The PDK used here is ASAP7 with modified .lib files: the timing, capacitance and power values were changed, while the .lef, .gds and wire RC files are unchanged. All results below are for the modified .lib, and differ from what the original PDK gives.

$ cat config.mk
export PLATFORM = asap7
export DESIGN_NAME = ip_zero_sad
export DESIGN_NICKNAME = d
export VERILOG_FILES = /design/src/rtl/ip_zero_sad.sv
export SDC_FILE = /design/constraint.sdc
export NUM_CORES = 1
export LEC_CHECK = 0
export BUFFER_PORTS_ARGS = -buffer_cell BUFx2_ASAP7_75t_R
export CAP_MARGIN = 20
export CORE_MARGIN = 0.75
export CORE_UTILIZATION = 47
export CORNER = WC
export CTS_CLUSTER_SIZE = 20
export DETAILED_ROUTE_END_ITERATION = 10
export HOLD_SLACK_MARGIN = 15.0
export PLACE_DENSITY_LB_ADDON = 0.08
export RECOVER_POWER = 100
export SYNTH_ARGS = -nofsm -noshare
export SYNTH_HDL_FRONTEND = slang
export SYNTH_SLANG_ARGS = --single-unit
export WC_NLDM_LIB_FILES = /design/modified/asap7sc7p5t_AO_RVT_SS_nldm_211120.lib /design/modified/asap7sc7p5t_INVBUF_RVT_SS_nldm_220122.lib /design/modified/asap7sc7p5t_OA_RVT_SS_nldm_211120.lib /design/modified/asap7sc7p5t_SIMPLE_RVT_SS_nldm_211120.lib /design/modified/asap7sc7p5t_SEQ_RVT_SS_nldm_220123.lib
$ cat constraint.sdc
# times in ps, capacitances in fF
create_clock -name clk -period 2470 [get_ports clk]
set_input_delay 370.5 -clock clk [delete_from_list [all_inputs] [get_ports clk]]
set_output_delay 370.5 -clock clk [all_outputs]
set_load 10 [all_outputs]
$ cat src/rtl/ip_zero_sad.sv
// ip_zero_sad: zero-motion SAD cost for horizontal and vertical intra
// predictions of a square block (4x4 .. 32x32), 4 pixels per beat.
// A job is one conf word, then N joint beats of hor/ver/orig words,
// then one cost_out word carrying both SADs and a best-mode flag.
//
// Handshake: on every channel a word moves on exactly the rising edge where
// vld=1 and rdy=1 were both high in the preceding cycle; vld never depends on
// rdy, and a producer holds its data stable while vld=1 and rdy=0.
module ip_zero_sad #(
  // Accumulator width; 18..20 keeps both SAD fields inside their 20-bit slots.
  parameter int ACC_W = 20
) (
  input  logic        clk,
  input  logic        arst_n,
  input  logic [12:0] conf_in_rsc_dat,
  input  logic        conf_in_rsc_vld,
  output logic        conf_in_rsc_rdy,
  input  logic [31:0] hor_in_rsc_dat,
  input  logic        hor_in_rsc_vld,
  output logic        hor_in_rsc_rdy,
  input  logic [31:0] ver_in_rsc_dat,
  input  logic        ver_in_rsc_vld,
  output logic        ver_in_rsc_rdy,
  input  logic [31:0] orig_in_rsc_dat,
  input  logic        orig_in_rsc_vld,
  output logic        orig_in_rsc_rdy,
  output logic [47:0] cost_out_rsc_dat,
  output logic        cost_out_rsc_vld,
  input  logic        cost_out_rsc_rdy,
  output logic [1:0]  dbg_state
);

  typedef enum logic [1:0] {
    IDLE   = 2'd0,
    ACCUM  = 2'd1,
    OUTPUT = 2'd2
  } state_t;

  state_t           state_q, state_d;
  logic             live_q;
  logic [8:0]       cnt_q;
  logic [8:0]       cnt_load;
  logic [ACC_W-1:0] hor_acc_q, ver_acc_q;
  logic [9:0]       hor_beat, ver_beat;
  logic             all_vld, beat, conf_xfer, best_ver;
  logic             unused_conf_bits;

  // Only the size index is meaningful in the conf word.
  assign unused_conf_bits = ^conf_in_rsc_dat[12:2];

  // Sum of the four absolute byte differences of one beat.
  function automatic logic [9:0] sad4(input logic [31:0] a, input logic [31:0] b);
    logic [9:0] s;
    logic [7:0] x, y, d;
    s = '0;
    for (int k = 0; k < 4; k++) begin
      x = a[8*k +: 8];
      y = b[8*k +: 8];
      d = (x > y) ? (x - y) : (y - x);
      s = s + {2'b00, d};
    end
    return s;
  endfunction

  assign all_vld   = hor_in_rsc_vld & ver_in_rsc_vld & orig_in_rsc_vld;
  assign beat      = (state_q == ACCUM) & all_vld;
  assign conf_xfer = conf_in_rsc_rdy & conf_in_rsc_vld;
  assign hor_beat  = sad4(orig_in_rsc_dat, hor_in_rsc_dat);
  assign ver_beat  = sad4(orig_in_rsc_dat, ver_in_rsc_dat);
  assign best_ver  = (ver_acc_q < hor_acc_q);
  assign dbg_state = state_q;

  // Beat count per block size: pixels / 4.
  always_comb begin
    cnt_load = 9'd4;
    case (conf_in_rsc_dat[1:0])
      2'd0: cnt_load = 9'd4;
      2'd1: cnt_load = 9'd16;
      2'd2: cnt_load = 9'd64;
      2'd3: cnt_load = 9'd256;
      default: cnt_load = 9'd4;
    endcase
  end

  // live_q stays low through reset so conf is not offered until the first edge after release.
  always_ff @(posedge clk or negedge arst_n) begin
    if (!arst_n) live_q <= 1'b0;
    else         live_q <= 1'b1;
  end

  // State register.
  always_ff @(posedge clk or negedge arst_n) begin
    if (!arst_n) state_q <= IDLE;
    else         state_q <= state_d;
  end

  // Next-state and handshake outputs; the three input streams share one rdy.
  always_comb begin
    state_d          = state_q;
    conf_in_rsc_rdy  = 1'b0;
    hor_in_rsc_rdy   = 1'b0;
    ver_in_rsc_rdy   = 1'b0;
    orig_in_rsc_rdy  = 1'b0;
    cost_out_rsc_vld = 1'b0;
    case (state_q)
      IDLE: begin
        conf_in_rsc_rdy = live_q;
        if (live_q && conf_in_rsc_vld) state_d = ACCUM;
      end
      ACCUM: begin
        hor_in_rsc_rdy  = all_vld;
        ver_in_rsc_rdy  = all_vld;
        orig_in_rsc_rdy = all_vld;
        if (all_vld && cnt_q == 9'd1) state_d = OUTPUT;
      end
      OUTPUT: begin
        cost_out_rsc_vld = 1'b1;
        if (cost_out_rsc_rdy) state_d = IDLE;
      end
      default: state_d = IDLE;
    endcase
  end

  // Accumulators and beat counter: cleared on conf, advanced only on joint beats.
  always_ff @(posedge clk or negedge arst_n) begin
    if (!arst_n) begin
      hor_acc_q <= '0;
      ver_acc_q <= '0;
      cnt_q     <= '0;
    end else if (conf_xfer) begin
      hor_acc_q <= '0;
      ver_acc_q <= '0;
      cnt_q     <= cnt_load;
    end else if (beat) begin
      hor_acc_q <= hor_acc_q + ACC_W'(hor_beat);
      ver_acc_q <= ver_acc_q + ACC_W'(ver_beat);
      cnt_q     <= cnt_q - 9'd1;
    end
  end

  // Result word; accumulators are frozen outside ACCUM so the word is stable in OUTPUT.
  always_comb begin
    cost_out_rsc_dat                = '0;
    cost_out_rsc_dat[ACC_W-1:0]     = hor_acc_q;
    cost_out_rsc_dat[ACC_W+19:20]   = ver_acc_q;
    cost_out_rsc_dat[40]            = best_ver;
  end

endmodule

$ cat asap7_excerpts/config.mk
# Excerpt of asap7/config.mk
# The design's config.mk overrides what is set with ?=.
export DONT_USE_CELLS          = *x1p*_ASAP7* *xp*_ASAP7*
export DONT_USE_CELLS          += SDF* ICG*
export IO_PLACER_H             ?= M4
export IO_PLACER_V             ?= M5
export MIN_ROUTING_LAYER       ?= M2
export MIN_CLK_ROUTING_LAYER   ?= M4
export MAX_ROUTING_LAYER       ?= M7
$ cat asap7_excerpts/tech.lef
# Excerpt of asap7/lef/asap7_tech_1x_201209.lef
LAYER M2
  TYPE ROUTING ;
  DIRECTION HORIZONTAL ;
  WIDTH 0.018 ;
  PITCH 0.045 0.036 ;
END M2
LAYER M3
  TYPE ROUTING ;
  DIRECTION VERTICAL ;
  PITCH 0.036 ;
  WIDTH 0.018 ;
END M3
LAYER M4
  TYPE ROUTING ;
  DIRECTION HORIZONTAL ;
  PITCH 0.048 ;
  WIDTH 0.024 ;
END M4
LAYER M5
  TYPE ROUTING ;
  DIRECTION VERTICAL ;
  PITCH 0.048 ;
  WIDTH 0.024 ;
END M5
LAYER M6
  TYPE ROUTING ;
  DIRECTION HORIZONTAL ;
  PITCH 0.064 ;
  WIDTH 0.032 ;
END M6
LAYER M7
  TYPE ROUTING ;
  DIRECTION VERTICAL ;
  PITCH 0.064 ;
  WIDTH 0.032 ;
  TYPE ROUTING ;
  DIRECTION VERTICAL ;
END M7
# Excerpt of asap7/lef/asap7sc7p5t_28_R_1x_220121a.lef
SITE asap7sc7p5t
  CLASS CORE ;
  SIZE 0.054 BY 0.270 ;
END asap7sc7p5t
$ cat asap7_excerpts/setRC.tcl
# Excerpt of asap7/setRC.tcl
# kohm/um and fF/um, for estimates until the routed wires are extracted.
set_layer_rc -layer M2 -resistance 4.62311E-02 -capacitance 1.84542E-01
set_layer_rc -layer M3 -resistance 3.63251E-02 -capacitance 1.53955E-01
set_layer_rc -layer M4 -resistance 2.03083E-02 -capacitance 1.89434E-01
set_layer_rc -layer M5 -resistance 1.93005E-02 -capacitance 1.71593E-01
set_layer_rc -layer M6 -resistance 1.18619E-02 -capacitance 1.76146E-01
set_layer_rc -layer M7 -resistance 1.25311E-02 -capacitance 1.47030E-01
set_wire_rc -signal -resistance 3.23151E-02 -capacitance 1.73323E-01
set_wire_rc -clock -resistance 5.13971E-02 -capacitance 1.44549E-01
$ cat asap7_excerpts/modified/cells.lib
/* modified .lib: these are not the original PDK's values */
/* Excerpt of the modified library that the flow read. It holds, for a selection of cell families,
   the type with the most instances after synthesis of the first run. Some cells of the worst setup
   path after synthesis of the first run are included. Some of that path's arcs have their delay
   table, with only the index points near the path's slews and loads. Of an arc's conditions, only
   those that set its delay on the path are kept. The other tables are samples, cut to their first
   index points. All files have the units and conditions of the first. Everything else is left out.
   */
/* /design/modified/asap7sc7p5t_AO_RVT_SS_nldm_211120.lib (modified) */
library (asap7sc7p5t_AO_RVT_SS_nldm_211120) {
  delay_model : table_lookup;
  capacitive_load_unit (1,ff);
  leakage_power_unit : "1pW";
  time_unit : "1ps";
  voltage_unit : "1V";
  nom_voltage : 0.63;
  lu_table_template (delay_template_7x7_x1) {
    variable_1 : input_net_transition;
    variable_2 : total_output_net_capacitance;
  }
  cell (AO21x1_ASAP7_75t_R) {
    area : 0.08748;
    leakage_power () {
      value : 4148.48;
    }
    pin (Y) {
      direction : output;
      function : "(A1 * A2) + (B)";
      max_capacitance : 46.08;
    }
    pin (A1) {
      direction : input;
      capacitance : 0.4682;
    }
    pin (A2) {
      direction : input;
      capacitance : 0.480709;
    }
    pin (B) {
      direction : input;
      capacitance : 0.481518;
    }
  }
  cell (AO221x1_ASAP7_75t_R) {
    area : 0.1458;
    pin (Y) {
      direction : output;
      function : "(A1 * A2) + (B1 * B2) + (C)";
      max_capacitance : 46.08;
      timing () {
        related_pin : "A1";
        timing_sense : positive_unate;
        timing_type : combinational;
        when : "(A2 * B1 * !B2 * !C)";
        cell_fall (delay_template_7x7_x1) {
          index_1 ("20, 40");
          index_2 ("1.44, 2.88, 5.76, 11.52");
          values ( \
            "56.8419, 66.5778, 83.3172, 114.231", \
            "60.7569, 70.498, 87.2385, 118.151" \
          );
        }
      }
    }
    pin (A1) {
      direction : input;
      capacitance : 0.397811;
    }
    pin (A2) {
      direction : input;
      capacitance : 0.368248;
    }
    pin (B1) {
      direction : input;
      capacitance : 0.440127;
    }
    pin (B2) {
      direction : input;
      capacitance : 0.410466;
    }
    pin (C) {
      direction : input;
      capacitance : 0.407584;
    }
  }
}
/* /design/modified/asap7sc7p5t_INVBUF_RVT_SS_nldm_220122.lib (modified) */
library (asap7sc7p5t_INVBUF_RVT_SS_nldm_211120) {
  lu_table_template (delay_template_7x7_x1) {
    variable_1 : input_net_transition;
    variable_2 : total_output_net_capacitance;
  }
  cell (BUFx2_ASAP7_75t_R) {
    area : 0.0729;
    leakage_power () {
      value : 2583.68;
    }
    pin (Y) {
      direction : output;
      function : "A";
      max_capacitance : 92.16;
    }
    pin (A) {
      direction : input;
      capacitance : 0.48624;
    }
  }
  cell (BUFx4f_ASAP7_75t_R) {
    area : 0.11664;
    pin (Y) {
      direction : output;
      function : "A";
      max_capacitance : 184.32;
      timing () {
        related_pin : "A";
        timing_sense : positive_unate;
        timing_type : combinational;
        cell_rise (delay_template_7x7_x1) {
          index_1 ("20, 40, 80");
          index_2 ("5.76, 11.52");
          values ( \
            "41.4816, 53.1726", \
            "49.6366, 61.3151", \
            "61.4835, 73.3381" \
          );
        }
      }
    }
    pin (A) {
      direction : input;
      capacitance : 0.910668;
    }
  }
  cell (INVx1_ASAP7_75t_R) {
    area : 0.04374;
    leakage_power () {
      value : 1633.53;
    }
    pin (Y) {
      direction : output;
      function : "!A";
      max_capacitance : 46.08;
      timing () {
        related_pin : "A";
        timing_sense : negative_unate;
        timing_type : combinational;
        cell_fall (delay_template_7x7_x1) {
          index_1 ("5, 10, 20, 40, 80, 160");
          index_2 ("0.72, 1.44, 2.88, 5.76");
          values ( \
            "6.96666, 10.0101, 16.0046, 27.9677", \
            "8.63311, 11.5885, 17.6398, 29.5918", \
            "11.4563, 14.8464, 20.8625, 32.8686", \
            "15.4481, 20.2388, 27.4548, 39.4504", \
            "20.8332, 27.7392, 37.8639, 52.7558", \
            "28.1918, 37.728, 51.6795, 72.8181" \
          );
        }
      }
    }
    pin (A) {
      direction : input;
      capacitance : 0.503526;
    }
  }
}
/* /design/modified/asap7sc7p5t_OA_RVT_SS_nldm_211120.lib (modified) */
library (asap7sc7p5t_OA_RVT_SS_nldm_211120) {
  lu_table_template (delay_template_7x7_x1) {
    variable_1 : input_net_transition;
    variable_2 : total_output_net_capacitance;
  }
  cell (OA21x2_ASAP7_75t_R) {
    area : 0.10206;
    leakage_power () {
      value : 5615.28;
    }
    pin (Y) {
      direction : output;
      function : "(A1 * B) + (A2 * B)";
      max_capacitance : 92.16;
      timing () {
        related_pin : "A1";
        timing_sense : positive_unate;
        timing_type : combinational;
        cell_rise (delay_template_7x7_x1) {
          index_1 ("5, 10, 20");
          index_2 ("1.44, 2.88, 5.76");
          values ( \
            "28.0835, 33.4795, 42.8977", \
            "29.5074, 34.9109, 44.3322", \
            "32.7181, 38.0958, 47.5242" \
          );
        }
      }
    }
    pin (A1) {
      direction : input;
      capacitance : 0.482225;
    }
    pin (A2) {
      direction : input;
      capacitance : 0.510349;
    }
    pin (B) {
      direction : input;
      capacitance : 0.499712;
    }
  }
}
/* /design/modified/asap7sc7p5t_SIMPLE_RVT_SS_nldm_211120.lib (modified) */
library (asap7sc7p5t_SIMPLE_RVT_SS_nldm_211120) {
  lu_table_template (delay_template_7x7_x1) {
    variable_1 : input_net_transition;
    variable_2 : total_output_net_capacitance;
  }
  power_lut_template (power_template_7x7_x1) {
    variable_1 : input_transition_time;
    variable_2 : total_output_net_capacitance;
  }
  cell (AND2x2_ASAP7_75t_R) {
    area : 0.08748;
    leakage_power () {
      value : 3500.61;
    }
    pin (Y) {
      direction : output;
      function : "(A * B)";
      max_capacitance : 92.16;
      timing () {
        related_pin : "B";
        timing_sense : positive_unate;
        timing_type : combinational;
        cell_rise (delay_template_7x7_x1) {
          index_1 ("5, 10, 20, 40");
          index_2 ("1.44, 2.88, 5.76");
          values ( \
            "20.9978, 25.261, 32.7704", \
            "22.2316, 26.4932, 33.9784", \
            "24.6468, 28.8967, 36.408", \
            "29.3659, 33.5984, 41.0932" \
          );
        }
      }
    }
    pin (A) {
      direction : input;
      capacitance : 0.528045;
    }
    pin (B) {
      direction : input;
      capacitance : 0.578658;
    }
  }
  cell (FAx1_ASAP7_75t_R) {
    area : 0.20412;
    pin (CON) {
      direction : output;
      function : "(!A * !B) + (!A * !CI) + (!B * !CI)";
      max_capacitance : 46.08;
      timing () {
        related_pin : "A";
        timing_sense : negative_unate;
        timing_type : combinational;
        when : "(!B * CI)";
        cell_fall (delay_template_7x7_x1) {
          index_1 ("40, 80");
          index_2 ("1.44, 2.88, 5.76");
          values ( \
            "35.0632, 47.0958, 70.9596", \
            "43.8142, 57.0438, 81.1379" \
          );
        }
      }
    }
    pin (SN) {
      direction : output;
      function : "(A * B * !CI) + (A * !B * CI) + (!A * B * CI) + (!A * !B * !CI)";
      max_capacitance : 46.08;
    }
    pin (A) {
      direction : input;
      capacitance : 1.34514;
    }
    pin (B) {
      direction : input;
      capacitance : 1.47182;
    }
    pin (CI) {
      direction : input;
      capacitance : 1.11688;
    }
  }
  cell (MAJx2_ASAP7_75t_R) {
    area : 0.13122;
    leakage_power () {
      value : 4789.36;
    }
    pin (Y) {
      direction : output;
      function : "(A * B) + (A * C) + (B * C)";
      max_capacitance : 92.16;
      internal_power () {
        related_pin : "C";
        when : "(!A * B)";
        rise_power (power_template_7x7_x1) {
          index_1 ("5, 10");
          index_2 ("1.44, 2.88, 5.76");
          values ( \
            "0.167772, 0.174957, 0.182936", \
            "0.164317, 0.171008, 0.179523" \
          );
        }
      }
    }
    pin (A) {
      direction : input;
      capacitance : 0.444704;
    }
    pin (B) {
      direction : input;
      capacitance : 0.836984;
    }
    pin (C) {
      direction : input;
      capacitance : 0.706097;
    }
  }
  cell (NAND2x1_ASAP7_75t_R) {
    area : 0.08748;
    leakage_power () {
      value : 2294.78;
    }
    pin (Y) {
      direction : output;
      function : "(!A) + (!B)";
      max_capacitance : 46.08;
      timing () {
        related_pin : "A";
        timing_sense : negative_unate;
        timing_type : combinational;
        cell_rise (delay_template_7x7_x1) {
          index_1 ("20, 40, 80");
          index_2 ("0.72, 1.44, 2.88");
          values ( \
            "21.3383, 26.3768, 36.2585", \
            "28.3997, 34.17, 44.2233", \
            "38.3452, 46.2209, 59.1395" \
          );
        }
      }
    }
    pin (A) {
      direction : input;
      capacitance : 0.952646;
    }
    pin (B) {
      direction : input;
      capacitance : 0.952177;
    }
  }
  cell (NOR2x1_ASAP7_75t_R) {
    area : 0.08748;
    leakage_power () {
      value : 1744.76;
    }
    pin (Y) {
      direction : output;
      function : "(!A * !B)";
      max_capacitance : 46.08;
      timing () {
        related_pin : "A";
        timing_sense : negative_unate;
        timing_type : combinational;
        cell_rise (delay_template_7x7_x1) {
          index_1 ("80, 160");
          index_2 ("0.72, 1.44, 2.88");
          values ( \
            "29.5418, 37.3761, 50.2261", \
            "34.6311, 45.0985, 61.9839" \
          );
        }
      }
    }
    pin (A) {
      direction : input;
      capacitance : 0.911999;
    }
    pin (B) {
      direction : input;
      capacitance : 0.926984;
    }
  }
  cell (OR3x1_ASAP7_75t_R) {
    area : 0.08748;
    leakage_power () {
      value : 2800.05;
    }
    pin (Y) {
      direction : output;
      function : "(A) + (B) + (C)";
      max_capacitance : 46.08;
    }
    pin (A) {
      direction : input;
      capacitance : 0.571146;
    }
    pin (B) {
      direction : input;
      capacitance : 0.531339;
    }
    pin (C) {
      direction : input;
      capacitance : 0.531881;
    }
  }
  cell (OR4x1_ASAP7_75t_R) {
    area : 0.10206;
    pin (Y) {
      direction : output;
      function : "(A) + (B) + (C) + (D)";
      max_capacitance : 46.08;
      timing () {
        related_pin : "D";
        timing_sense : positive_unate;
        timing_type : combinational;
        cell_fall (delay_template_7x7_x1) {
          index_1 ("20, 40");
          index_2 ("0.72, 1.44");
          values ( \
            "58.5109, 64.7024", \
            "61.634, 67.8328" \
          );
        }
      }
    }
    pin (A) {
      direction : input;
      capacitance : 0.576148;
    }
    pin (B) {
      direction : input;
      capacitance : 0.530275;
    }
    pin (C) {
      direction : input;
      capacitance : 0.526087;
    }
    pin (D) {
      direction : input;
      capacitance : 0.545944;
    }
  }
  cell (TIEHIx1_ASAP7_75t_R) {
    area : 0.04374;
    leakage_power () {
      value : 2.00877;
    }
    pin (H) {
      direction : output;
      function : "1";
    }
  }
  cell (XNOR2x2_ASAP7_75t_R) {
    area : 0.16038;
    leakage_power () {
      value : 8888.69;
    }
    pin (Y) {
      direction : output;
      function : "(A * B) + (!A * !B)";
      max_capacitance : 92.16;
      timing () {
        related_pin : "B";
        timing_sense : negative_unate;
        timing_type : combinational;
        when : "!A";
        cell_rise (delay_template_7x7_x1) {
          index_1 ("20, 40, 80");
          index_2 ("1.44, 2.88");
          values ( \
            "38.8281, 43.1685", \
            "43.4964, 47.8442", \
            "49.9763, 54.3118" \
          );
        }
      }
      internal_power () {
        related_pin : "B";
        when : "!A";
        rise_power (power_template_7x7_x1) {
          index_1 ("5, 10, 20");
          index_2 ("1.44, 2.88, 5.76");
          values ( \
            "0.527563, 0.53509, 0.542377", \
            "0.522736, 0.530104, 0.537418", \
            "0.517974, 0.525385, 0.532736" \
          );
        }
      }
    }
    pin (A) {
      direction : input;
      capacitance : 0.875125;
    }
    pin (B) {
      direction : input;
      capacitance : 0.833027;
    }
  }
}
/* /design/modified/asap7sc7p5t_SEQ_RVT_SS_nldm_220123.lib (modified) */
library (asap7sc7p5t_SEQ_RVT_SS_nldm_220123) {
  lu_table_template (delay_template_7x7) {
    variable_1 : input_net_transition;
    variable_2 : total_output_net_capacitance;
  }
  power_lut_template (passive_power_template_7x1) {
    variable_1 : input_transition_time;
  }
  cell (DFFASRHQNx1_ASAP7_75t_R) {
    area : 0.37908;
    leakage_power () {
      value : 10691.7;
    }
    pin (QN) {
      direction : output;
      function : "IQN";
      max_capacitance : 46.08;
      timing () {
        related_pin : "CLK";
        timing_sense : non_unate;
        timing_type : rising_edge;
        cell_rise (delay_template_7x7) {
          index_1 ("5, 10, 20");
          index_2 ("0.72, 1.44");
          values ( \
            "88.9851, 98.5794", \
            "91.1587, 100.77", \
            "95.5463, 105.167" \
          );
        }
      }
    }
    pin (CLK) {
      direction : input;
      capacitance : 0.399263;
      internal_power () {
        when : "(!D * !RESETN * !SETN * !QN)";
        rise_power (passive_power_template_7x1) {
          index_1 ("5, 10, 20");
          values ( \
            "0.248354, 0.246514, 0.243601" \
          );
        }
      }
    }
    pin (D) {
      direction : input;
      capacitance : 0.485586;
    }
    pin (RESETN) {
      direction : input;
      capacitance : 0.647703;
    }
    pin (SETN) {
      direction : input;
      capacitance : 0.944297;
    }
    ff (IQN,IQNN) {
      clear : "!SETN";
      clocked_on : "CLK";
      next_state : "!D";
      preset : "!RESETN";
    }
  }
}
Results with the modified .lib:
== The excerpt's cells in the synthesized netlist of the first run ==
{| class="wikitable"
|+ Cells by type
! cell type !! number !! total area (um2)
|-
| INVx1 || 185 || 8.092
|-
| XNOR2x2 || 126 || 20.208
|-
| NAND2x1 || 90 || 7.873
|-
| MAJx2 || 89 || 11.679
|-
| AND2x2 || 82 || 7.173
|-
| AO21x1 || 73 || 6.386
|-
| BUFx2 || 56 || 4.082
|-
| DFFASRHQNx1 || 52 || 19.712
|-
| FAx1 || 50 || 10.206
|-
| OA21x2 || 38 || 3.878
|-
| NOR2x1 || 35 || 3.062
|-
| OR3x1 || 31 || 2.712
|-
| AO221x1 || 15 || 2.187
|-
| OR4x1 || 11 || 1.123
|-
| BUFx4f || 3 || 0.350
|-
| TIEHIx1 || 1 || 0.044
|-
| types not in the excerpt (33) || 314 || 40.824
|-
| total || 1,251 || 149.591
|}

== Cell delays on the worst setup path before layout of the first run ==
OpenSTA, ideal clock, no wires.

* Path type: input-to-reg
* Arrival at the input port: 370.5 ps

{| class="wikitable"
|+ Arc by arc
! cell type !! timing arc !! transitions !! slew at the input (ps) !! fanout !! load capacitance (fF) !! arc delay (ps) !! output arrival (ps)
|-
| INVx1 || A->Y || rise->fall || 0.0 || 4 || 3.71 || 17.8 || 388.3
|-
| NAND2x1 || A->Y || fall->rise || 33.6 || 2 || 1.21 || 29.9 || 418.2
|-
| INVx1 || A->Y || rise->fall || 33.7 || 1 || 1.12 || 16.6 || 434.8
|-
| FAx1 || CI->CON || fall->rise || 17.0 || 2 || 0.97 || 32.5 || 467.3
|-
| INVx1 || A->Y || rise->fall || 58.0 || 1 || 0.70 || 17.8 || 485.0
|-
| MAJx2 || C->Y || fall->fall || 18.4 || 2 || 1.17 || 41.4 || 526.5
|-
| AO221x1 || A2->Y || fall->fall || 16.7 || 2 || 1.32 || 56.1 || 582.6
|-
| AO221x1 || A1->Y || fall->fall || 27.2 || 5 || 3.27 || 70.2 || 652.8
|-
| NAND2x1 || A->Y || fall->rise || 47.2 || 2 || 1.65 || 37.9 || 690.7
|-
| BUFx4f || A->Y || rise->rise || 43.3 || 10 || 6.91 || 53.0 || 743.7
|-
| AOI21x1 || A2->Y || rise->fall || 37.8 || 1 || 1.47 || 24.0 || 767.6
|-
| FAx1 || B->SN || fall->fall || 35.9 || 1 || 1.47 || 83.4 || 851.1
|-
| [... 3 more ...] || - || - || - || - || - || - || -
|-
| FAx1 || B->SN || rise->fall || 27.1 || 4 || 2.84 || 120.5 || 1,059.0
|-
| NOR2x1 || A->Y || fall->rise || 88.3 || 1 || 1.35 || 37.1 || 1,096.1
|-
| FAx1 || A->CON || rise->fall || 42.7 || 2 || 1.66 || 37.5 || 1,133.6
|-
| MAJx2 || B->Y || fall->fall || 49.5 || 1 || 0.70 || 50.1 || 1,183.6
|-
| MAJx2 || C->Y || fall->fall || 16.4 || 2 || 1.58 || 42.3 || 1,226.0
|-
| MAJx2 || C->Y || fall->fall || 19.5 || 2 || 1.21 || 41.9 || 1,267.8
|-
| AO221x1 || B2->Y || fall->fall || 18.3 || 1 || 0.85 || 49.9 || 1,317.7
|-
| AO31x2 || A3->Y || fall->fall || 23.3 || 2 || 1.57 || 37.8 || 1,355.6
|-
| MAJx2 || C->Y || fall->fall || 16.1 || 7 || 4.03 || 50.2 || 1,405.8
|-
| OR4x1 || D->Y || fall->fall || 31.0 || 2 || 1.34 || 65.6 || 1,471.4
|-
| XNOR2x2 || B->Y || fall->rise || 29.6 || 1 || 0.58 || 38.5 || 1,509.9
|-
| AND2x2 || B->Y || rise->rise || 14.8 || 1 || 0.49 || 20.6 || 1,530.4
|}

* Data arrival time: 1,530.4 ps
* Required time: 2,431.1 ps
* Setup slack: 900.6 ps

Results with the modified .lib:
==> results.md, run 1 <==
* Syn_area_per_cell at ~0.12 sq um
* NetSw at 174 uW
* CTS Buffer Depth at 2
* H-tree levels at 2
* Chip Width at ~19 um
* Internal power at approximately 280 uW
* CTS tree: done
* Placed insts at around 1500
* Nets at ~1600
* Clk network pwr share at between 2 and 2.5%
* Num ports at between 150 and 200
* Post-DRT Antenna Nets at 0
* DRC violations left at 0
* Ys Warns at 1
* RSZ-0062 raised after global routing: false
* Mapped Cells at 1251
* Port Buffer Count at between 150 and 200
* Number of buffers created by CTS at 5
* Core area at ~310 sq um
* Count of unique library cells instantiated by Yosys at 49
* Slowest CP cell: FAx1
* Pwr Total at 456 uW
* # rows at between 60 and 70
* CP max stage delay at roughly 130 ps
* Cell family with most CP delay: adder cells
* Async SR Flop Fraction at 100%
* Status: completed
* Total wire length at approximately 3200 um
* Fin crit period at about 1600 ps
* First-pass detailed-route iteration total at 4
* Largest net degree at the start of global routing at 32
* Worst endpoint required time at 2549 ps
* Crit path kind: in2reg
* Crit path buffers/inverters at 5
* # setup viols final at 0
* Period utilization at about two thirds
* Area delta synth->final at 8.38%
* Crit path launch: orig_in_rsc_dat[0]
* Final Instance Count excl. Fillers at ~1500
* Post-Syn Area at roughly 150 sq um
* Wire per inst at between 2 and 2.5 um
* Worst-margin pin slew at approximately 230 ps
* TritonCTS Sinks at 52
* Critical Path End Type: flop
* Antenna diodes at 0
* Max_slew headroom at 29.5%
* Initial Utilization at between 40% and 50%
* CP Launch Type: input port
* GR Overflow Total at 0
* Hold-fix buffers, CTS at 0
* Post-CTS Setup Inserts at 0
* Initial drt markers at roughly 280
* # fillers at approximately 1800
* Hold Path Origin: hor_acc_q[0]
* Worst EP arrival at roughly 1700 ps
* Clock Latency Late Sink at 109 ps
* FF+latch count, synth at 52
* Sw frac at 38.2%
* CTS Root Cell: BUFx4
* Logic pwr share at about nine tenths
* Clock slew at reported path FFs at between 50 and 60 ps
* Clock skew at between 8 and 9 ps
* Via count at 11300
* Top FF cell, synth: DFFASRHQNx1
* Seq/Total Area, Yosys at between 10% and 20%
* Worst r2r src: ver_acc_q[1]
* Vias in the first global route at around 10000
* Hold Fails Final Rpt at 0
* Max cap viols at 0
* Share of layout cells above drive strength 1 at 44.5%
* Die area at 374 sq um
* Seq pwr share at 8.0%
* CP Max Fanout at 11
* Final Max Tran Viols at 0
* First-pass GRT wire length at about 5000 um
* Post-DR vias/cell at about 7.4
* Worst min path class: reg2reg
* Die Y at 19.3 um
* Placer congestion estimate at 0.573
* Post-CTS resize count at 0
* Leak at roughly 3.4 uW
* GRT Util Overall at a little over a tenth
* HPWL Detailed at 2770 um
* PD cells at 2810 nW/um^2
* Max Clk Rate at 626 MHz
* Max VDD drop at 1770 uV
* Setup TNS at 0 ps
-- Yosys cell counts (all sizes together), types with 9 or more instances --
master | n | share of area (%)
INV | 186 | 5.4
XNOR2 | 128 | 14
NAND2 | 90 | 5.3
MAJ | 89 | 7.8
AND2 | 82 | 4.8
BUF | 75 | 4.1
AO21 | 73 | 4.3
DFFASRHQN | 52 | 13
FA | 50 | 6.8
XOR2 | 48 | 5.2
AND3 | 41 | 2.4
OA21 | 38 | 2.6
NOR2 | 35 | 2.0
OR3 | 31 | 1.8
AO32 | 24 | 1.9
OR2 | 23 | 1.4
AOI21 | 21 | 1.6
AND4 | 20 | 1.4
OA211 | 20 | 1.6
AO22 | 17 | 1.5
AO221 | 16 | 1.6
OAI21 | 16 | 1.2
OA31 | 14 | 2.0
OR4 | 11 | 0.75
AO31 | 9 | 1.4
-- per-layer routing --
metal  track usage [%]  routed length (um)  up-vias
M7                   0                   0        -
M6                   0                   0        0
M5                1.35                  62        0
M4                2.06                 261       89
M3                22.2                1630      585
M2                24.9                1290     6275
M1                   -                   -     4319
-- path summary, 6_finish.rpt --
check	endpoint	slack [ps]	cells after the start
max	ver_acc_q[14]	872	26
min	hor_acc_q[0]	125	2
max reg2reg	ver_acc_q[14]	1477	15
min reg2reg	hor_acc_q[0]	125	2
max in group asynchronous	dbg_state[1]	1957	2
min in group asynchronous	hor_acc_q[12]	291	1
-- cells in the final DEF, fill, tap and decap left out, types with 50 or more instances in the layout --
| cell | instances |
|---|---|
| XNOR2x2 | 126 |
| NAND2x1 | 90 |
| AO21x1 | 73 |
| INVx1 | 185 |
| TIEHIx1 | 53 |
| BUFx2 | 155 |
| MAJx2 | 89 |
| DFFASRHQNx1 | 52 |
| FAx1 | 50 |
| AND2x2 | 82 |
-- area by class of cell --
class                   count  area, sq um  area share [%]
multi-input cells         936          116            71.2
flip-flops and latches     52         19.7            12.2
repair buffers            155         11.3            6.98
inverters                 186         8.15            5.03
well taps                 130         3.79            2.34
tie cells                  60         2.62            1.62
clock buffers               8         1.02           0.629
-- cell families (layout without fill, tap and decap cells) --
group	Yosys count	in the layout	synth area share [%]
buffers and inverters	261	349	9.54
flip-flops	52	52	13.2
XOR/XNOR	176	176	18.9
adder cells (fa/ha/maj)	139	139	14.6
other	2	60	0.0585
AND/OR/NAND/NOR	349	349	21.3
AO/OA/AOI/OAI	272	272	22.4
-- registers in the layout (all words and copies together), names as in the netlist --
name       count
hor_acc_q     20
ver_acc_q     20
cnt_q          9
dbg_state      2
live_q         1
-- metrics by stage --
stage	utilization, %	hold WS [ps]	area (sq um)	setup WS [ps]
global placement	51.5	123	161	748
global route	51.8	128	162	805
floorplan	-	129	152	901
detailed placement	51.5	125	161	747
finish	51.8	125	162	872
CTS	51.9	125	162	865
-- worst min-delay path: cells and delay by family (launching register included) --
kind	cells	cell delay, ps
AOI/OAI and AO/OA	1	37
buffers and inverters	1	23
DFF	1	102
-- power groups by stage --
stage	clock network [uW]	logic, uW	registers (uW)
after floorplan	0	383	34.4
after global placement	0	407	37.0
after detailed placement	0	408	37.1
after CTS	11.2	409	36.5
after global routing	11.8	424	37.0
final	11.1	409	36.4
Note: power is estimated with default switching activity, not from simulation.
==> run 2, diff against run 1 <==
ABC_AREA = 1   (was not set)
clock period = 1393 ps   (was 2470 ps; I/O delays follow)
Results with the modified .lib:
==> results.md, run 2 <==
* Status: finished with violations
* Failing checks: slew limit
* Setup slack after layout at 178 ps
* CTS tree: done
* Initial drt markers at 230
* Initial Utilization at approximately 48%
* Commonest non-fill, non-tap cell in the layout: INVx1
* Number of buffers created by CTS at 5
* Leak at ~3.4 uW
* CP Max Fanout at 8
* Port Buffer Count at between 150 and 200
* Dpl ws at approximately 110 ps
* Ys Warns at 1
* Critical Path End Type: flop
* Clock skew at 9.04 ps
* Period utilization at about 87%
* Max cap viols at 0
* GR Util M4 at 1.96%
* Vias in the first global route at approximately 11000
* Post-CTS resize count at 0
* Top cells by area, synth: DFFASRHQNx1 13%, AND2x2 8.3%, INVx1 8.2%
* Chip Width at around 20 um
* Crit path kind: in2reg
* Syn_area_per_cell at 0.107 sq um
* Post-Syn Area at 154 sq um
* Worst R2R Setup Slack at 560 ps
* Commonest cells post-synth: 290 x INVx1, 147 x AND2x2, 126 x NAND2x1
* Setup TNS at 0 ps
* GRT Util Overall at a little over a tenth
* Biggest regs: hor_acc_q x20, ver_acc_q x20, cnt_q x9
* Share of layout cells above drive strength 1 at 32.9%
* Placer congestion estimate at a little under 0.6
* First-pass detailed-route iteration total at 4
* Hold Fails Final Rpt at 0
* Post-CTS Setup Inserts at 0
* Leading area contributor after synthesis: DFFASRHQNx1
* Post-DR vias/cell at between 6 and 7
* CTS Root Cell: BUFx4
* Mapped Cells at 1444
* Clock Latency Late Sink at about 110 ps
* Worst r2r src: ver_acc_q[1]
* RR Endpoint: ver_acc_q[13]
* Max_slew headroom at -3.86%
* DRC violations left at 0
* FF+latch count, synth at 52
* Max VDD drop at 4380 uV
* CP Launch Type: input port
* Area delta synth->final at 10.2%
* Worst-margin pin slew at about 330 ps
* Final Max Tran Viols at around 40
* Clock slew at reported path FFs at slightly below 60 ps
* Pwr Total at approximately 950 uW
* GR Overflow Total at 0
* R2r worst-path depth at 17
* Wire per inst at roughly 1.9 um
* PD cells at about 5600 nW/um^2
* Antenna diodes at 0
* Worst EP arrival at about 1300 ps
* Die Y at between 15 and 20 um
* Most common cell in the netlist: INVx1
* Post-DRT Antenna Nets at 0
* Worst endpoint required time at ~1500 ps
* Async SR Flop Fraction at 100%
* Worst min path class: in2async
* Share of the synthesized area in the top cell type at 12.8%
* Total wire length at ~3400 um
* GRT busiest layer: M2
* Placed insts at 1754
* Hold-fix buffers, CTS at 0
* TritonCTS Sinks at 52
* Core area at ~320 sq um
* Final Instance Count excl. Fillers at about 1800
* Nets at 1795
* First-pass GRT wire length at approximately 5400 um
* Top FF cell, synth: DFFASRHQNx1
* M2 Track Usage GR at roughly 25%
* Fin Hold WS at ~94 ps
* # rows at 66
* Count of unique library cells instantiated by Yosys at 43
* H-tree levels at 2
* Commonest cells after routing, fill and taps aside: 295 x INVx1, 155 x BUFx2, 148 x AND2x2, 126 x NAND2x1, 106 x AO21x1
* M3 Usage GRT at a little under a quarter
* RSZ-0062 raised after global routing: false
* Max Clk Rate at a little over 800 MHz
* HPWL Detailed at about 3000 um
* Fin crit period at ~1200 ps
* Via count at roughly 12000
* Num ports at roughly 170
* Largest net degree at the start of global routing at between 40 and 50
* Seq/Total Area, Yosys at between 10% and 20%
* CTS Buffer Depth at 2
* Die area at 384 sq um
* # setup viols final at 0
[run 2: cell types whose count changed in the layout (fill, tap and decap cells not counted), sizes merged, moves of 48 or more]
| cell | change |
|---|---|
| AND3 | +65 |
| AND2 | +75 |
| NAND2 | +48 |
| XNOR2 | -79 |
| OAI21 | +76 |
| INV | +122 |
[run 2: area by class of cell]
class                   instances  area (sq um)
well taps                     132          3.85
inverters                     308          13.7
multi-input cells            1047           117
tie cells                      60          2.62
fillers                      1994           153
repair buffers                155          11.3
clock buffers                   7         0.977
flip-flops and latches         52          19.7
clock inverters                 1         0.321
[run 2: metrics by stage]
| stage | instance area [sq um] | util (%) |
|---|---|---|
| CTS | 170 | 52.8 |
| global placement | 169 | 52.4 |
| finish | 170 | 52.7 |
| detailed placement | 169 | 52.4 |
| floorplan | 157 | - |
| global route | 170 | 52.7 |
[run 2: kinds of logic (layout without fill, tap and decap cells)]
logic type | after synthesis | after routing | synth area share (%)
AND/OR/NAND/NOR | 515 | 515 | 31.2
AO/OA/AOI/OAI | 325 | 325 | 22.9
adder cells (fa/ha/maj) | 98 | 98 | 10.7
buffers and inverters | 343 | 471 | 10.8
other | 2 | 60 | 0.0568
XOR/XNOR | 109 | 109 | 11.5
flip-flops | 52 | 52 | 12.8
[run 2: worst max path at each step]
stage                            start             to  cells past startpoint
floorplan           orig_in_rsc_dat[5]  hor_acc_q[15]                     22
global placement    orig_in_rsc_dat[1]  hor_acc_q[14]                     22
detailed placement  orig_in_rsc_dat[1]  hor_acc_q[14]                     22
CTS                 orig_in_rsc_dat[1]  hor_acc_q[15]                     22
global route        orig_in_rsc_dat[1]  ver_acc_q[14]                     24
finish              orig_in_rsc_dat[1]  ver_acc_q[13]                     23
[run 2: power breakdown]
| group | internal, uW | switching (uW) | total [uW] |
|---|---|---|---|
| combinational | 448 | 395 | 846 |
| sequential | 65.0 | 17.8 | 83.1 |
| clock | 9.25 | 12.2 | 21.5 |
[run 2: routing by layer]
metal / wire (um) / vias to the layer above
M4: 215 / 89
M7: 0 / -
M3: 1730 / 474
M5: 77 / 0
M1: - / 4761
M6: 0 / 0
M2: 1330 / 6556
[run 2: critical path, stage by stage]
cell and delay [ps]:
BUFx2 52, INVx1 46, FAx1 54, INVx1 22, OAI21x1 28, NAND2x1 26
AND3x1 35, NOR2x1 67, INVx1 52, AND2x2 34, OR2x2 39, FAx1 103
FAx1 129, INVx1 26, FAx1 84, NOR2x1 45, MAJx2 50, AOI21x1 27
INVx1 23, OAI21x1 45, INVx1 36, NAND2x1 24, AND3x1 29
==> run 3, diff against run 2 <==
CORE_ASPECT_RATIO = 1.2   (was not set)
Results with the modified .lib:
==> results.md, run 3 (synthesized netlist as in run 2, its figures left out) <==
* Status: completed
* First-pass GRT wire length at around 5400 um
* Crit path top cell by count: INVx1
* DRC violations left at 0
* TritonCTS Sinks at 52
* Clock Latency Late Sink at 114 ps
* RSZ-0062 raised after global routing: false
* Worst-margin pin slew at 277 ps
* GRT Util Overall at 10.9%
* Commonest non-fill, non-tap cell in the layout: INVx1
* Placer congestion estimate at 0.596
* Placed insts at 1768
* Clock slew at reported path FFs at approximately 62 ps
* Internal power at between 500 and 600 uW
* CP Max Fanout at 10
* Num ports at 171
* Slowest CP cell: FAx1
* Biggest regs: hor_acc_q x20, ver_acc_q x20, cnt_q x9
* Hold-fix buffers, CTS at 0
* Max cap viols at 0
* Final Max Tran Viols at 0
* CP Launch Type: input port
* Leak at roughly 3.4 uW
* Chip Width at around 18 um
* Share of layout cells above drive strength 1 at between 30% and 40%
* First-pass detailed-route iteration total at 4
* Number of buffers created by CTS at 5
* Max VDD drop at a little under 4000 uV
* Port Buffer Count at roughly 150
* Final Instance Count excl. Fillers at 1776
* Vias in the first global route at between 10000 and 15000
* Post-DRT Antenna Nets at 0
* Area delta synth->final at 10.4%
* Hold Fails Final Rpt at 0
* CTS Root Cell: BUFx4
* Commonest cells after routing, fill and taps aside: 295 x INVx1, 155 x BUFx2, 148 x AND2x2, 128 x NAND2x1, 106 x AO21x1
* Seq pwr share at under 10%
* Worst endpoint required time at roughly 1500 ps
* CTS Buffer Depth at 2
* Critical Path End Type: flop
* Initial drt markers at ~170
* Post-CTS resize count at 0
* CP max stage delay at between 80 and 90 ps
* PD cells at 5560 nW/um^2
* Via count at between 10000 and 15000
* Antenna diodes at 0
* H-tree levels at 2
* NetSw at 421 uW
* Worst EP arrival at 1273 ps
* Max Clk Rate at ~840 MHz
* Clock skew at 10.3 ps
* GR Overflow Total at 0
* HPWL Detailed at 3020 um
* Wire per inst at between 1.5 and 2 um
* Worst R2R Setup Slack at around 560 ps
* Fin crit period at around 1200 ps
* Max_slew headroom at 13.5%
* # rows at 73
* Total wire length at about 3400 um
* Largest net degree at the start of global routing at 29
* # setup viols final at 0
* Logic pwr share at just under 90%
* Die area at between 300 and 400 sq um
* Clk network pwr share at about 2.2%
* Sw frac at between 40 and 50%
* Worst min path class: reg2reg
* Core area at about 320 sq um
* Initial Utilization at between 40% and 50%
* Period utilization at 85.5%
* Setup TNS at 0 ps
* CTS tree: done
* Crit path kind: in2reg
* Post-DR vias/cell at ~6.6
* Post-CTS Setup Inserts at 0
* Die Y at 21.3 um
* Nets at approximately 1800
==> run 3: worst paths after layout <==
| check | from | endpoint | depth (start not counted) |
|---|---|---|---|
| hold reg to reg | hor_acc_q[0] | hor_acc_q[0] | 1 |
| min in group asynchronous | arst_n | ver_acc_q[19] | 1 |
| max in group asynchronous | arst_n | cnt_q[2] | 2 |
| setup reg to reg | ver_acc_q[1] | ver_acc_q[13] | 17 |
| setup / recovery | orig_in_rsc_dat[13] | ver_acc_q[13] | 28 |
| hold / removal | hor_acc_q[0] | hor_acc_q[0] | 1 |
==> run 3: power groups by stage <==
stage | sequential [uW] | combinational [uW] | clock (uW)
detailed placement | 85.4 | 841 | 0
global placement | 85.3 | 838 | 0
CTS | 84.1 | 842 | 21.2
finish | 83.7 | 841 | 20.8
floorplan | 80.2 | 775 | 0
global route | 85.3 | 879 | 22.2
==> run 3: critical path: cells and delay by family <==
family                     cells  cell delay (ps)
AOI/OAI and AO/OA              3              126
xor gates and xnor gates       1               39
adders and majority gates      4              258
buffers and inverters          8              219
and+or+nand+nor               12              415
==> run 3: routing by layer <==
metal	wire length, um	global-route usage, %
M2	1230	23.5
M3	1870	25.0
M4	250	2.16
M5	57	1.42
M6	0	0
M7	0	0
==> run 3: cell type report <==
| class | count | area [sq um] |
|---|---|---|
| fillers | 2057 | 154 |
| multi-input cells | 1047 | 117 |
| flip-flops and latches | 52 | 19.7 |
| inverters | 308 | 13.7 |
| repair buffers | 155 | 11.3 |
| well taps | 146 | 4.26 |
| tie cells | 60 | 2.62 |
| clock buffers | 6 | 0.773 |
| clock inverters | 2 | 0.452 |
==> run 3: through the flow <==
step	hold slack (ps)	instance area (sq um)	setup WS, ps	util, %	power, uW
2_1_floorplan	88.9	157	264	-	855
3_3_place_gp	92.1	169	143	52.1	924
3_5_place_dp	94.6	169	141	52.1	926
4_1_cts	93.3	171	266	52.5	948
5_1_grt	94.1	170	148	52.4	987
6_report	95.3	170	202	52.4	945
